Note: the PDK is modified. The flow below ran on IHP SG13G2 with a modified .lib file, in which the cells' delays, pin capacitances and power were randomly rescaled. The results are therefore not those of the original IHP SG13G2. The other PDK files (.lef, .gds, wire RC) are unchanged.

File: src/rtl/byte_lane_mem_adaptor.sv
// Byte-wide read/write front end for a 32-bit word SDRAM controller.
// Byte writes are read-modify-write; CLEAR zero-fills the whole word range.
module byte_lane_mem_adaptor #(
    parameter int LOGSIZE        = 10,
    parameter int SETTLE         = 50,
    parameter bit CLEAR_ON_RESET = 1'b1
) (
    input  logic               clk,
    input  logic               reset,
    output logic [56:0]        memOut,
    input  logic [33:0]        memIn,
    input  logic               init,
    input  logic [LOGSIZE-1:0] addr,
    input  logic [7:0]         wdata,
    input  logic               wselect,
    input  logic               doit,
    output logic               busy,
    output logic               rvalid,
    output logic [7:0]         rdata
);

    localparam int WW = LOGSIZE - 2;
    localparam logic [WW-1:0] WLast = {WW{1'b1}};

    localparam logic [2:0] StClear   = 3'd0;
    localparam logic [2:0] StIdle    = 3'd1;
    localparam logic [2:0] StRdIssue = 3'd2;
    localparam logic [2:0] StRdWait  = 3'd3;
    localparam logic [2:0] StWrIssue = 3'd4;
    localparam logic [2:0] StSettle  = 3'd5;

    localparam logic [2:0] StReset = CLEAR_ON_RESET ? StClear : StIdle;

    logic [2:0]         state_q, state_d;
    logic [WW-1:0]      wcnt_q, wcnt_d;
    logic [6:0]         scnt_q, scnt_d;
    logic               pend_q, pend_d;
    logic [LOGSIZE-1:0] addr_q, addr_d;
    logic [7:0]         wdata_q, wdata_d;
    logic               wsel_q, wsel_d;
    logic [31:0]        merged_q, merged_d;
    logic               rvalid_q, rvalid_d;
    logic [7:0]         rdata_q, rdata_d;

    logic        mem_busy, mem_rvalid;
    logic [31:0] mem_rdata;
    logic [4:0]  lane_sh;
    logic [22:0] word_addr;

    assign mem_busy   = memIn[33];
    assign mem_rvalid = memIn[32];
    assign mem_rdata  = memIn[31:0];
    // Lane 0 is the most significant byte, so shift = (3 - lane) * 8.
    assign lane_sh    = {~addr_q[1:0], 3'b000};
    assign word_addr  = 23'(addr_q[LOGSIZE-1:2]);

    always_comb begin
        state_d  = state_q;
        wcnt_d   = wcnt_q;
        scnt_d   = scnt_q;
        pend_d   = pend_q;
        addr_d   = addr_q;
        wdata_d  = wdata_q;
        wsel_d   = wsel_q;
        merged_d = merged_q;
        rvalid_d = 1'b0;
        rdata_d  = rdata_q;
        if (init && state_q != StIdle && state_q != StClear) begin
            pend_d = 1'b1;
        end
        case (state_q)
            StClear: begin
                if (!mem_busy) begin
                    if (wcnt_q == WLast) begin
                        state_d = StSettle;
                        scnt_d  = 7'(SETTLE);
                    end else begin
                        wcnt_d = wcnt_q + 1'b1;
                    end
                end
            end
            StIdle: begin
                if (init || pend_q) begin
                    state_d = StClear;
                    wcnt_d  = '0;
                    pend_d  = 1'b0;
                end else if (doit) begin
                    state_d = StRdIssue;
                    addr_d  = addr;
                    wdata_d = wdata;
                    wsel_d  = wselect;
                end
            end
            StRdIssue: begin
                if (!mem_busy) begin
                    state_d = StRdWait;
                end
            end
            StRdWait: begin
                if (mem_rvalid) begin
                    if (wsel_q) begin
                        merged_d = (mem_rdata & ~(32'hFF << lane_sh))
                                 | ({24'h0, wdata_q} << lane_sh);
                        state_d  = StWrIssue;
                    end else begin
                        rdata_d  = 8'(mem_rdata >> lane_sh);
                        rvalid_d = 1'b1;
                        state_d  = StSettle;
                        scnt_d   = 7'(SETTLE);
                    end
                end
            end
            StWrIssue: begin
                if (!mem_busy) begin
                    state_d = StSettle;
                    scnt_d  = 7'(SETTLE);
                end
            end
            StSettle: begin
                if (scnt_q == '0) begin
                    state_d = StIdle;
                end else begin
                    scnt_d = scnt_q - 1'b1;
                end
            end
            default: state_d = StIdle;
        endcase
    end

    always_ff @(posedge clk or posedge reset) begin
        if (reset) begin
            state_q  <= StReset;
            wcnt_q   <= '0;
            scnt_q   <= '0;
            pend_q   <= 1'b0;
            addr_q   <= '0;
            wdata_q  <= '0;
            wsel_q   <= 1'b0;
            merged_q <= '0;
            rvalid_q <= 1'b0;
            rdata_q  <= 8'h00;
        end else begin
            state_q  <= state_d;
            wcnt_q   <= wcnt_d;
            scnt_q   <= scnt_d;
            pend_q   <= pend_d;
            addr_q   <= addr_d;
            wdata_q  <= wdata_d;
            wsel_q   <= wsel_d;
            merged_q <= merged_d;
            rvalid_q <= rvalid_d;
            rdata_q  <= rdata_d;
        end
    end

    // Address/data are held for the whole issue state, not only the doit cycle.
    logic        m_doit, m_wsel;
    logic [22:0] m_addr;
    logic [31:0] m_data;

    always_comb begin
        m_doit = 1'b0;
        m_wsel = 1'b0;
        m_addr = '0;
        m_data = '0;
        case (state_q)
            StClear: begin
                m_doit = !mem_busy;
                m_wsel = 1'b1;
                m_addr = 23'(wcnt_q);
            end
            StRdIssue: begin
                m_doit = !mem_busy;
                m_addr = word_addr;
            end
            StWrIssue: begin
                m_doit = !mem_busy;
                m_wsel = 1'b1;
                m_addr = word_addr;
                m_data = merged_q;
            end
            default: ;
        endcase
        if (reset) begin
            m_doit = 1'b0;
            m_wsel = 1'b0;
            m_addr = '0;
            m_data = '0;
        end
    end

    assign memOut = {m_wsel, m_addr, m_doit, m_data};
    assign busy   = (state_q != StIdle) || pend_q;
    assign rvalid = rvalid_q;
    assign rdata  = rdata_q;

endmodule

File: config.mk
export PLATFORM = ihp-sg13g2
export DESIGN_NAME = byte_lane_mem_adaptor
export DESIGN_NICKNAME = d
export VERILOG_FILES = /design/src/rtl/byte_lane_mem_adaptor.sv
export SDC_FILE = /design/constraint.sdc
export NUM_CORES = 1
export LEC_CHECK = 0
export BUFFER_PORTS_ARGS = -buffer_cell sg13g2_buf_2
export CORE_MARGIN = 20
export CORE_UTILIZATION = 35
export CTS_CLUSTER_SIZE = 6
export DETAILED_ROUTE_END_ITERATION = 12
export HOLD_SLACK_MARGIN = 0.05
export LIB_FILES = /design/modified/sg13g2_stdcell_typ_1p20V_25C.lib
export MAX_ROUTING_LAYER = Metal4
export SLEW_MARGIN = 20
export SYNTH_ARGS = -nofsm -noshare
export SYNTH_HDL_FRONTEND = slang
export SYNTH_SLANG_ARGS = --single-unit
File: constraint.sdc
create_clock -name clk -period 2.04 [get_ports clk]
set_input_delay 0.204 -clock clk [delete_from_list [all_inputs] [get_ports clk]]
set_output_delay 0.204 -clock clk [all_outputs]
set_load 0.02 [all_outputs]
File: ihp-sg13g2_excerpts/config.mk
# Some lines of ihp-sg13g2/config.mk
# A value set with ?= is a default, which the design's own settings replace.
export DONT_USE_CELLS += \
sg13g2_lgcp_1 \
sg13g2_sighold \
sg13g2_slgcp_1 \
sg13g2_dfrbp_2
export IO_PLACER_V ?= Metal2
export IO_PLACER_H ?= Metal3
export MIN_ROUTING_LAYER    ?= Metal2
export MAX_ROUTING_LAYER    ?= Metal5
File: ihp-sg13g2_excerpts/tech.lef
# Some lines of ihp-sg13g2/lef/sg13g2_tech.lef
LAYER Metal1
  TYPE ROUTING ;
  DIRECTION HORIZONTAL ;
  PITCH 0.42 ;
  WIDTH 0.16 ;
END Metal1
LAYER Metal2
  TYPE ROUTING ;
  DIRECTION VERTICAL ;
  PITCH 0.48 ;
  WIDTH 0.20 ;
END Metal2
LAYER Metal3
  TYPE ROUTING ;
  DIRECTION HORIZONTAL ;
  PITCH 0.42 ;
  WIDTH 0.20 ;
END Metal3
LAYER Metal4
  TYPE ROUTING ;
  DIRECTION VERTICAL ;
  PITCH 0.48 ;
  WIDTH 0.20 ;
END Metal4
LAYER Metal5
  TYPE ROUTING ;
  DIRECTION HORIZONTAL ;
  PITCH 0.42 ;
  WIDTH 0.20 ;
END Metal5
# Some lines of ihp-sg13g2/lef/sg13g2_stdcell.lef
SITE CoreSite
  CLASS CORE ;
  SIZE 0.48 BY 3.78 ;
END CoreSite
File: ihp-sg13g2_excerpts/setRC.tcl
# Some lines of ihp-sg13g2/setRC.tcl
# Resistance in kohm and capacitance in pF, per um of wire. Final timing uses extracted values instead.
set_layer_rc -layer Metal2 -resistance 2.53519E-03 -capacitance 1.69121E-04
set_layer_rc -layer Metal3 -resistance 1.54329E-03 -capacitance 1.82832E-04
set_layer_rc -layer Metal4 -resistance 6.31424E-04 -capacitance 1.66454E-04
set_layer_rc -layer Metal5 -resistance 6.84051E-04 -capacitance 8.57431E-05
set_wire_rc -signal -resistance 2.07259E-03 -capacitance 1.73072E-04
set_wire_rc -clock -resistance 2.48603E-03 -capacitance 1.44812E-04
File: ihp-sg13g2_excerpts/modified/cells.lib
/* modified .lib: these are not the original PDK's values */
/* An excerpt, not the whole library; the values are the modified ones that the flow read. Cells:
   for some kinds of gate, the type with the most total area after synthesis of run 1. Some cells of
   the worst setup path after synthesis of run 1 are included. Some of that path's arcs have their
   delay table, with only the index points near the path's slews and loads. Where several tables fit
   an arc's edges, the slowest sets its delay; tables that set no delay on this path are left out.
   The other tables are samples, cut to their first index points. Everything else is left out. */
/* /design/modified/sg13g2_stdcell_typ_1p20V_25C.lib (modified) */
library (sg13g2_stdcell_typ_1p20V_25C) {
  delay_model : table_lookup;
  capacitive_load_unit (1,pf);
  leakage_power_unit : "1pW";
  time_unit : "1ns";
  voltage_unit : "1V";
  nom_voltage : 1.2;
  power_lut_template (POWER_7x7ds1) {
    variable_1 : input_transition_time;
    variable_2 : total_output_net_capacitance;
  }
  lu_table_template (TIMING_DELAY_7x7ds1) {
    variable_1 : input_net_transition;
    variable_2 : total_output_net_capacitance;
  }
  power_lut_template (passive_POWER_7x1ds1) {
    variable_1 : input_transition_time;
  }
  cell (sg13g2_a21oi_1) {
    area : 9.072;
    cell_leakage_power : 143.096;
    pin (Y) {
      direction : "output";
      function : "!((A1*A2)+B1)";
      internal_power () {
        related_pin : "B1";
        rise_power (POWER_7x7ds1) {
          index_1 ("0.0186, 0.0966");
          index_2 ("0.001, 0.0234");
          values ( \
            "0.00191816, 0.00230087", \
            "0.00186732, 0.00208801" \
          );
        }
      }
    }
    pin (A1) {
      direction : "input";
      capacitance : 0.00250155;
    }
    pin (A2) {
      direction : "input";
      capacitance : 0.00253108;
    }
    pin (B1) {
      direction : "input";
      capacitance : 0.00238898;
    }
  }
  cell (sg13g2_a22oi_1) {
    area : 10.8486;
    pin (Y) {
      direction : "output";
      function : "!((A1*A2)+(B1*B2))";
      timing () {
        related_pin : "B1";
        timing_sense : negative_unate;
        timing_type : combinational;
        when : "(A1 * !A2)";
        cell_fall (TIMING_DELAY_7x7ds1) {
          index_1 ("0.0966, 0.174");
          index_2 ("0.001, 0.0234");
          values ( \
            "0.0715813, 0.186753", \
            "0.0888246, 0.221492" \
          );
        }
      }
    }
    pin (A1) {
      direction : "input";
      capacitance : 0.002576;
    }
    pin (A2) {
      direction : "input";
      capacitance : 0.00256942;
    }
    pin (B1) {
      direction : "input";
      capacitance : 0.00252143;
    }
    pin (B2) {
      direction : "input";
      capacitance : 0.00250277;
    }
  }
  cell (sg13g2_and2_1) {
    area : 9.072;
    cell_leakage_power : 169.26;
    pin (X) {
      direction : "output";
      function : "(A*B)";
      timing () {
        related_pin : "A";
        timing_sense : positive_unate;
        timing_type : combinational;
        cell_rise (TIMING_DELAY_7x7ds1) {
          index_1 ("0.0186, 0.0966");
          index_2 ("0.001, 0.0234, 0.039");
          values ( \
            "0.0762421, 0.155344, 0.205603", \
            "0.11326, 0.193482, 0.243653" \
          );
        }
      }
    }
    pin (A) {
      direction : "input";
      capacitance : 0.00239001;
    }
    pin (B) {
      direction : "input";
      capacitance : 0.00238395;
    }
  }
  cell (sg13g2_buf_1) {
    area : 7.2576;
    cell_leakage_power : 196.364;
    pin (X) {
      direction : "output";
      function : "A";
    }
    pin (A) {
      direction : "input";
      capacitance : 0.00156174;
    }
  }
  cell (sg13g2_buf_2) {
    area : 9.072;
    pin (X) {
      direction : "output";
      function : "A";
      timing () {
        related_pin : "A";
        timing_sense : positive_unate;
        timing_type : combinational;
        cell_fall (TIMING_DELAY_7x7ds1) {
          index_1 ("0.0186, 0.0966, 0.174");
          index_2 ("0.001, 0.0468");
          values ( \
            "0.0848563, 0.17037", \
            "0.135287, 0.222607", \
            "0.168443, 0.258411" \
          );
        }
      }
    }
    pin (A) {
      direction : "input";
      capacitance : 0.00180729;
    }
  }
  cell (sg13g2_dfrbpq_1) {
    area : 48.9888;
    cell_leakage_power : 903.613;
    pin (Q) {
      direction : "output";
      function : "IQ";
      timing () {
        related_pin : "CLK";
        timing_sense : non_unate;
        timing_type : rising_edge;
        cell_fall (TIMING_DELAY_7x7ds1) {
          index_1 ("0.0186, 0.0966, 0.174");
          index_2 ("0.001, 0.0234");
          values ( \
            "0.175885, 0.238395", \
            "0.218759, 0.281412", \
            "0.247582, 0.310202" \
          );
        }
      }
    }
    pin (CLK) {
      direction : "input";
      capacitance : 0.00227114;
      internal_power () {
        rise_power (passive_POWER_7x1ds1) {
          index_1 ("0.0186, 0.0966");
          values ( \
            "0.0101631, 0.00980766" \
          );
        }
      }
    }
    pin (D) {
      direction : "input";
      capacitance : 0.00116409;
    }
    pin (RESET_B) {
      direction : "input";
      capacitance : 0.00417106;
    }
    ff (IQ,IQN) {
      clear : "RESET_B'";
      clocked_on : "CLK";
      next_state : "D";
    }
  }
  cell (sg13g2_inv_1) {
    area : 5.4432;
    cell_leakage_power : 83.1642;
    pin (Y) {
      direction : "output";
      function : "!(A)";
      timing () {
        related_pin : "A";
        timing_sense : negative_unate;
        timing_type : combinational;
        cell_rise (TIMING_DELAY_7x7ds1) {
          index_1 ("0.0186, 0.0966, 0.174");
          index_2 ("0.001, 0.0234");
          values ( \
            "0.0250889, 0.103574", \
            "0.0485967, 0.155402", \
            "0.0603403, 0.196457" \
          );
        }
      }
    }
    pin (A) {
      direction : "input";
      capacitance : 0.00263805;
    }
  }
  cell (sg13g2_mux2_1) {
    area : 18.144;
    cell_leakage_power : 468.044;
    pin (X) {
      direction : "output";
      function : "(!S*A0)+(S*A1)";
      timing () {
        related_pin : "A0";
        timing_sense : positive_unate;
        timing_type : combinational;
        cell_rise (TIMING_DELAY_7x7ds1) {
          index_1 ("0.0186, 0.0966, 0.174");
          index_2 ("0.001, 0.0234, 0.039");
          values ( \
            "0.0816506, 0.154637, 0.200513", \
            "0.118354, 0.191684, 0.23766", \
            "0.14333, 0.217583, 0.263707" \
          );
        }
      }
      internal_power () {
        related_pin : "S";
        rise_power (POWER_7x7ds1) {
          index_1 ("0.0186, 0.0966");
          index_2 ("0.001, 0.0234, 0.039");
          values ( \
            "0.00953061, 0.00993024, 0.00995911", \
            "0.0094347, 0.00981407, 0.00987539" \
          );
        }
      }
    }
    pin (A0) {
      direction : "input";
      capacitance : 0.00264152;
    }
    pin (A1) {
      direction : "input";
      capacitance : 0.00274038;
    }
    pin (S) {
      direction : "input";
      capacitance : 0.00479779;
    }
  }
  cell (sg13g2_nand2b_1) {
    area : 9.072;
    cell_leakage_power : 173.634;
    pin (Y) {
      direction : "output";
      function : "!(!A_N*B)";
      timing () {
        related_pin : "A_N";
        timing_sense : positive_unate;
        timing_type : combinational;
        cell_rise (TIMING_DELAY_7x7ds1) {
          index_1 ("0.0186, 0.0966");
          index_2 ("0.001, 0.0234");
          values ( \
            "0.0614661, 0.138724", \
            "0.10082, 0.178752" \
          );
        }
      }
    }
    pin (A_N) {
      direction : "input";
      capacitance : 0.00159195;
    }
    pin (B) {
      direction : "input";
      capacitance : 0.00214801;
    }
  }
  cell (sg13g2_nor2_1) {
    area : 7.2576;
    cell_leakage_power : 156.725;
    pin (Y) {
      direction : "output";
      function : "!(A+B)";
      timing () {
        related_pin : "B";
        timing_sense : negative_unate;
        timing_type : combinational;
        cell_rise (TIMING_DELAY_7x7ds1) {
          index_1 ("0.0186, 0.0966");
          index_2 ("0.001, 0.0234");
          values ( \
            "0.0496212, 0.235038", \
            "0.0816456, 0.284463" \
          );
        }
      }
    }
    pin (A) {
      direction : "input";
      capacitance : 0.00279743;
    }
    pin (B) {
      direction : "input";
      capacitance : 0.00268554;
    }
  }
  cell (sg13g2_o21ai_1) {
    area : 9.072;
    cell_leakage_power : 116.509;
    pin (Y) {
      direction : "output";
      function : "!((A1+A2)*B1)";
      timing () {
        related_pin : "A2";
        timing_sense : negative_unate;
        timing_type : combinational;
        cell_rise (TIMING_DELAY_7x7ds1) {
          index_1 ("0.174, 0.3294");
          index_2 ("0.001, 0.0234");
          values ( \
            "0.204059, 0.539175", \
            "0.260053, 0.660805" \
          );
        }
      }
    }
    pin (A1) {
      direction : "input";
      capacitance : 0.00340527;
    }
    pin (A2) {
      direction : "input";
      capacitance : 0.00337401;
    }
    pin (B1) {
      direction : "input";
      capacitance : 0.00324173;
    }
  }
  cell (sg13g2_or3_1) {
    area : 12.7008;
    cell_leakage_power : 126.8;
    pin (X) {
      direction : "output";
      function : "(A+B+C)";
      timing () {
        related_pin : "A";
        timing_sense : positive_unate;
        timing_type : combinational;
        cell_rise (TIMING_DELAY_7x7ds1) {
          index_1 ("0.0186, 0.0966, 0.174");
          index_2 ("0.001, 0.0234");
          values ( \
            "0.0658475, 0.134841", \
            "0.107551, 0.176947", \
            "0.135904, 0.206413" \
          );
        }
      }
    }
    pin (A) {
      direction : "input";
      capacitance : 0.00228292;
    }
    pin (B) {
      direction : "input";
      capacitance : 0.00222431;
    }
    pin (C) {
      direction : "input";
      capacitance : 0.00211471;
    }
  }
  cell (sg13g2_tielo) {
    area : 7.2576;
    cell_leakage_power : 68.2606;
    pin (L_LO) {
      direction : "output";
      function : "0";
    }
  }
  cell (sg13g2_xor2_1) {
    area : 14.5152;
    cell_leakage_power : 282.77;
    pin (X) {
      direction : "output";
      function : "(A^B)";
      timing () {
        related_pin : "A";
        timing_sense : non_unate;
        timing_type : combinational;
        cell_rise (TIMING_DELAY_7x7ds1) {
          index_1 ("0.0186, 0.0966");
          index_2 ("0.001, 0.0234");
          values ( \
            "0.11158, 0.362267", \
            "0.165945, 0.425157" \
          );
        }
      }
    }
    pin (A) {
      direction : "input";
      capacitance : 0.00586018;
    }
    pin (B) {
      direction : "input";
      capacitance : 0.00523832;
    }
  }
}
# results with the modified .lib
* Cells and area after synthesis of run 1, for the excerpt's cell types
** Instances and area
- dfrbpq_1 :: number 79, total area 3870.1 µm²
- a21oi_1 :: number 71, total area 644.1 µm²
- mux2_1 :: number 35, total area 635.0 µm²
- and2_1 :: number 61, total area 553.4 µm²
- nor2_1 :: number 51, total area 370.1 µm²
- buf_1 :: number 46, total area 333.8 µm²
- o21ai_1 :: number 23, total area 208.7 µm²
- buf_2 :: number 16, total area 145.2 µm²
- a22oi_1 :: number 12, total area 130.2 µm²
- nand2b_1 :: number 12, total area 108.9 µm²
- inv_1 :: number 9, total area 49.0 µm²
- or3_1 :: number 2, total area 25.4 µm²
- xor2_1 :: number 1, total area 14.5 µm²
- tielo :: number 1, total area 7.3 µm²
- other types (19) :: number 78, total area 1105.0 µm²
- total :: number 497, total area 8200.6 µm²

* Slew, load and delay along the worst setup path after synthesis of run 1
No wires, ideal clock.
** Start of the path
- Path type :: register to output
- Launch clock arrival :: 0.0000 ns
** Arc by arc
- dfrbpq_1 :: arc CLK -> Q, transitions rise -> fall, slew at the input 0.0000 ns, load 0.0024 pF, cell delay 0.1697 ns, output arrival 0.1697 ns
- buf_4 :: arc A -> X, transitions fall -> fall, slew at the input 0.0213 ns, load 0.0132 pF, cell delay 0.1004 ns, output arrival 0.2701 ns
- buf_2 :: arc A -> X, transitions fall -> fall, slew at the input 0.0353 ns, load 0.0254 pF, cell delay 0.1414 ns, output arrival 0.4115 ns
- buf_1 :: arc A -> X, transitions fall -> fall, slew at the input 0.0714 ns, load 0.0396 pF, cell delay 0.2326 ns, output arrival 0.6441 ns
- o21ai_1 :: arc A2 -> Y, transitions fall -> rise, slew at the input 0.1785 ns, load 0.0026 pF, cell delay 0.2303 ns, output arrival 0.8744 ns
- a22oi_1 :: arc B1 -> Y, transitions rise -> fall, slew at the input 0.1658 ns, load 0.0026 pF, cell delay 0.0964 ns, output arrival 0.9708 ns
- nor2_1 :: arc B -> Y, transitions fall -> rise, slew at the input 0.0670 ns, load 0.0200 pF, cell delay 0.2359 ns, output arrival 1.2067 ns
** End of the path
- Data arrival time :: 1.2067 ns
- Required time :: 1.8360 ns
- Slack :: 0.6293 ns

# results with the modified .lib
==> results of run 1 <==
cell usage after synthesis (all sizes together), types with 2 or more instances:
cell and n:
dfrbpq 79, and3 2, mux4 8, a21o 5, a221oi 2, o21ai 23
a21oi 72, and4 2, nand2b 13, inv 9, nand2 9, or2 2
nand3 3, mux2 35, nor2b 20, nand3b 4, nand4 2, nor3 7
nor2 51, and2 61, a22oi 12, buf 71, or3 2
what timing repair did:
action	CTS	global route
pin swaps	0	0
setup endpoints to repair	6	18
setup buffers	0	0
gates resized for setup	1	6
endpoints found under the hold margin	1	3
hold buffers	1	3
cell families (layout without fill, tap and decap cells):
kind of cell / after synthesis / after routing / share of synthesized area
simple gates: 179 / 179 / 0.193
compound gates: 114 / 114 / 0.133
buf+inv: 80 / 195 / 0.0852
flops: 79 / 79 / 0.472
mux: 43 / 43 / 0.115
other cells: 1 / 15 / 0.000885
xor+xnor: 1 / 1 / 0.00177
report_power, final:
group | total (uW) | switching [uW] | internal, uW
sequential | 2230 | 106 | 2130
combinational | 1050 | 528 | 524
clock | 1780 | 409 | 1370
total | 5060 | 1040 | 4020
flip-flops by register name, summed over array words and instances, names as in the netlist:
register and flops:
merged_q 32, rvalid 1, rdata 8, scnt_q 7, wsel_q 1, pend_q 1, state_q 3, wcnt_q 8
wdata_q 8, addr_q 10
final cells by class:
class | instances | area, um^2
fill | 1325 | 12600
sequential | 79 | 3870
multi-input combinational | 337 | 3630
timing repair buffer | 168 | 1480
clock buffer | 18 | 764
tie | 15 | 109
inverter | 9 | 49.0
metal layers:
layer,wire (um),global-route usage
Metal2,9730,0.164
Metal3,8740,0.111
Metal4,352,0
Metal5,0,-
through the flow:
step | total power [uW] | hold slack, ns | instances
2_1_floorplan | 3060 | 0.281 | 511
3_3_place_gp | 3260 | 0.299 | 604
3_5_place_dp | 3280 | 0.309 | 604
4_1_cts | 5070 | 0.0524 | 623
5_1_grt | 5270 | 0.0506 | 626
6_report | 5060 | 0.0725 | 626
worst max-delay path by stage:
stage,from,end,slack [ns],cells after the start
after floorplan,reset,addr_q[0],0.19,1
after global placement,state_q[1],memOut[40],0.38,8
after detailed placement,state_q[1],memOut[40],0.35,8
after CTS,state_q[2],memOut[36],0.01,6
after global routing,state_q[1],memOut[40],0.02,8
final,state_q[1],memOut[40],0.14,8
==> metrics.txt, run 1 <==
Hold Crit Start addr[2]; Vias 3761; antenna violations before repair 0; die height 193 um; Synth Register Bits 79; dpl ws 0.347 ns; core area 22500 um^2; maximum clock rate 0.527 GHz; relative slew slack 0.834; worst r2r path cells 6; boundary pin count 124; CP dominant cell by count buf_2; share of layout cells above drive strength 1 0.222; CP top delay family buffers and inverters; CP max FO 8; power per cell area 511 nW/um^2; pin count of the biggest net entering global routing 17; vias in the first global route 3958; first-pass GRT wire length 27.7 mm; Total GRT Usage 0.0932; RSZ-0062 raised after global routing no; placer congestion estimate 0.669; Synth area leaders dfrbpq_1 47%, a21oi_1 7.9%, mux2_1 7.7%; R2R setup slack 0.33 ns; total of max-cap violations 0; total gr overflow 0; Min-Delay Endpoint addr_q[2]; fin crit share 0.931; CP cell instances buf_2, buf_2, buf_4, nand2_1, o21ai_1, a22oi_1, nor2_1, buf_2; wire per inst 30.1 um; I/O Buffers 108; Lkg Pwr 1.08 uW; failing checks fanout limit; largest area contributor in the netlist dfrbpq_1; DR pass1 iterations 4; clock sinks 79; Seq/Total Area, Yosys 0.472; Vias per Instance 6.01; initial core utilization 0.364; CTS H-Tree Depth 4; Synth top area share 0.472; RR Endpoint merged_q[6]; DRC viols 0; Die Wd 193 um; Min-Delay Path Depth 2; Setup-failing EPs final 0; clk_skew 0.00447 ns; Synth warnings 1; clock buffer depth 2; synthesized area 8200 um^2; Critical Path AT 1.69 ns; Setup crit end kind output pin; post-layout min period 1.90 ns; root buffer cell buf_8; CTS clk-pin slew, worst paths 0.04 ns; critical path class flip-flop to output pin; Worst R2R Start state_q[0]; TAP cells 0; fin util 0.440; P&R area growth vs syn 20.7%; commonest register cell after synthesis dfrbpq_1; worst setup margin 0.141 ns; Post-Route WL 18.8 mm; num rows 39; crit path launch type flip-flop; setup TNS 0 ns; Post-DRT Antenna Nets 0; most frequent cells in the layout 113 x buf_2, 79 x dfrbpq_1, 71 x a21oi_1, 60 x and2_1, 51 x nor2_1; number of CTS-inserted buffers 17; CTS tree done; Nets 684; Slew @ Worst Pin 0.416 ns; max-fanout violation count 1; CP required 1.84 ns; status finished with violations; Skew-Pair Late Insertion Delay 0.36 ns; area post-placement 9050 um^2; maximum VDD drop 6.69 mV; n_diodes 0; worst min-delay path category input pin to flip-flop; final hold violations 0; mean post-synth cell area 16.5 um^2; Finished Cell Area 9900 um^2; Bufs and invs on worst path 4; dpl hpwl 15.3 mm; Critical-path top delay cell dfrbpq_1; Initial DRC Count 204; Syn Inst Count 497; die area 37300 um^2; Largest stage delay, worst path 0.23 ns; commonest non-fill, non-tap cell in the layout buf_2; Synth cell types 33; Final Max Tran Viols 0
(Power assumes the default switching activity.)
==> run 2: changes to the inputs <==
--- a/config.mk
+++ b/config.mk
@@ -13,6 +13,7 @@
 export HOLD_SLACK_MARGIN = 0.05
 export LIB_FILES = /design/modified/sg13g2_stdcell_typ_1p20V_25C.lib
 export MAX_ROUTING_LAYER = Metal4
+export SETUP_SLACK_MARGIN = 0.15
 export SLEW_MARGIN = 20
 export SYNTH_ARGS = -nofsm -noshare
 export SYNTH_HDL_FRONTEND = slang
# results with the modified .lib
==> run 2 against run 1 <==
Net effect:
- the flow still finishes with violations (fanout limit)
- clock skew is essentially flat
- count of clock-buffer cells in the layout is the same
- die area stayed put
- core utilization is 0.32 points higher
- worst hold slack better by 0.00068 ns
- critical path type unchanged
==> metrics.txt, run 2 (synthesized netlist as in run 1, its figures left out) <==
Vias per Instance 6.04 (+0.45%); maximum VDD drop 5.84 mV (-13%); CTS tree done; maximum clock rate 0.561 GHz (+6.4%); filler cell count 1317 (-0.60%); placed cells 604 (unchanged); Setup-failing EPs final 0 (unchanged); crit path launch type flip-flop; Min-Delay Path Depth 2 (unchanged); CP cell instances nor3_1, and2_2, buf_2, and2_1, buf_2; clock sinks 79 (unchanged); root buffer cell buf_8; status finished with violations; RR Endpoint merged_q[6]; die area 37300 um^2 (unchanged); core area 22500 um^2 (unchanged); Die Wd 193 um (unchanged); Setup crit end kind output pin; worst r2r path cells 6 (unchanged); worst min-delay path category input pin to flip-flop; Nets 685 (+0.15%); Final Max Tran Viols 0 (unchanged); Critical-path top delay cell and2_2; Min-Delay Endpoint addr_q[2]; setup TNS 0 ns (unchanged); max-fanout violation count 1 (unchanged); failing checks fanout limit; DRC viols 0 (unchanged); post-layout min period 1.78 ns (-0.115 ns); Top Registers merged_q x32, addr_q x10; antenna violations before repair 0 (unchanged); boundary pin count 124 (unchanged); Critical Path AT 1.58 ns (-0.11 ns); Non-Filler Instances 627 (+0.16%); Slew @ Worst Pin 0.404 ns (-0.0122 ns); CP required 1.84 ns (about the same); placer congestion estimate 0.669 (unchanged); R2R setup slack 0.32 ns (about the same); Hold WS 0.0732 ns (+0.000683 ns); CP dominant cell by count buf_2; Hold Crit Start addr[2]; worst setup margin 0.256 ns (+0.115 ns); clk_skew 0.00421 ns (-0.000267 ns); fin crit share 0.874 (-0.0563); wire per inst 30.2 um (+0.47%); P&R area growth vs syn 21.6%; total of max-cap violations 0 (unchanged); total gr overflow 0 (unchanged); TAP cells 0 (unchanged); I/O Buffers 108 (unchanged); most frequent cells in the layout 117 x buf_2, 79 x dfrbpq_1, 71 x a21oi_1, 60 x and2_1, 51 x nor2_1; commonest non-fill, non-tap cell in the layout buf_2; clock buffer depth 2 (unchanged); vias in the first global route 3953 (-0.13%); n_diodes 0 (unchanged); RSZ-0062 raised after global routing yes; initial core utilization 0.364 (unchanged); die height 193 um (unchanged); Post-Route WL 18.9 mm (+0.63%); dpl hpwl 15.3 mm (unchanged); relative slew slack 0.839 (+0.00485); first-pass GRT wire length 27.8 mm (+0.10%); Worst R2R Start state_q[0]; pin count of the biggest net entering global routing 17 (unchanged); Vias 3784 (+0.61%); critical path class flip-flop to output pin; CP max FO 8 (unchanged); DR pass1 iterations 4 (unchanged); Total GRT Usage 0.0933 (+0.000110); num rows 39 (unchanged); Initial DRC Count 185 (-9.3%); CTS H-Tree Depth 4 (unchanged); final hold violations 0 (unchanged); CTS clk-pin slew, worst paths 0.04 ns (about the same); share of layout cells above drive strength 1 0.233 (+0.0108); Post-DRT Antenna Nets 0 (unchanged); power per cell area 513 nW/um^2 (+0.37%); Design Power 5120 uW (+1.1%); Lkg Pwr 1.08 uW (about the same); largest register by flop count merged_q; max FFs per register 32 (unchanged); Largest stage delay, worst path 0.28 ns (+0.05 ns); dpl ws 0.347 ns (unchanged); Skew-Pair Late Insertion Delay 0.36 ns (about the same); number of CTS-inserted buffers 17 (unchanged)
==> run 2: area by class of cell <==
| type | instances | area, um^2 | area share |
|---|---|---|---|
| Inverter | 9 | 49.0 | 0.00491 |
| Multi-Input combinational cell | 337 | 3630 | 0.364 |
| Sequential cell | 79 | 3870 | 0.388 |
| Clock buffer | 18 | 764 | 0.0766 |
| Tie cell | 15 | 109 | 0.0109 |
| Timing Repair Buffer | 169 | 1550 | 0.155 |
==> run 2: power breakdown <==
part           switching (uW)  internal (uW)
Combinational             536            567
Sequential                109           2130
Clock                     409           1370
Total                    1050           4060
==> run 2: worst max-delay path by stage <==
stage	endpoint	startpoint	slack (ns)
3_5_place_dp	memOut[40]	state_q[1]	0.35
5_1_grt	memOut[24]	state_q[0]	0.14
4_1_cts	memOut[40]	state_q[1]	0.15
2_1_floorplan	addr_q[0]	reset	0.19
3_3_place_gp	memOut[40]	state_q[1]	0.38
6_report	memOut[24]	state_q[0]	0.26
==> run 2: timing repair <==
action / CTS / global route
resized for setup: 8 / 10
endpoints found under the hold margin: 1 / 3
setup buffers: 0 / 1
pin swaps: 0 / 1
endpoints found under the setup margin: 35 / 38
hold buffers: 1 / 3
==> run 2: stage by stage <==
| step | utilization | cell area (um^2) |
|---|---|---|
| 2_1_floorplan | - | 8300 |
| 3_3_place_gp | 0.402 | 9050 |
| 3_5_place_dp | 0.402 | 9050 |
| 4_1_cts | 0.439 | 9870 |
| 5_1_grt | 0.443 | 9970 |
| 6_report | 0.443 | 9970 |
==> run 2: metal layers <==
| layer | GRT usage | routed length, um |
|---|---|---|
| Metal3 | 0.110 | 8740 |
| Metal5 | - | 0 |
| Metal2 | 0.165 | 9910 |
| Metal4 | 0 | 286 |
==> run 2: critical path: cells and delay by family (launching register included) <==
kind                   cells  cell delay [ns]
and+or+nand+nor            3             0.63
buffers and inverters      2             0.33
DFF                        1             0.26
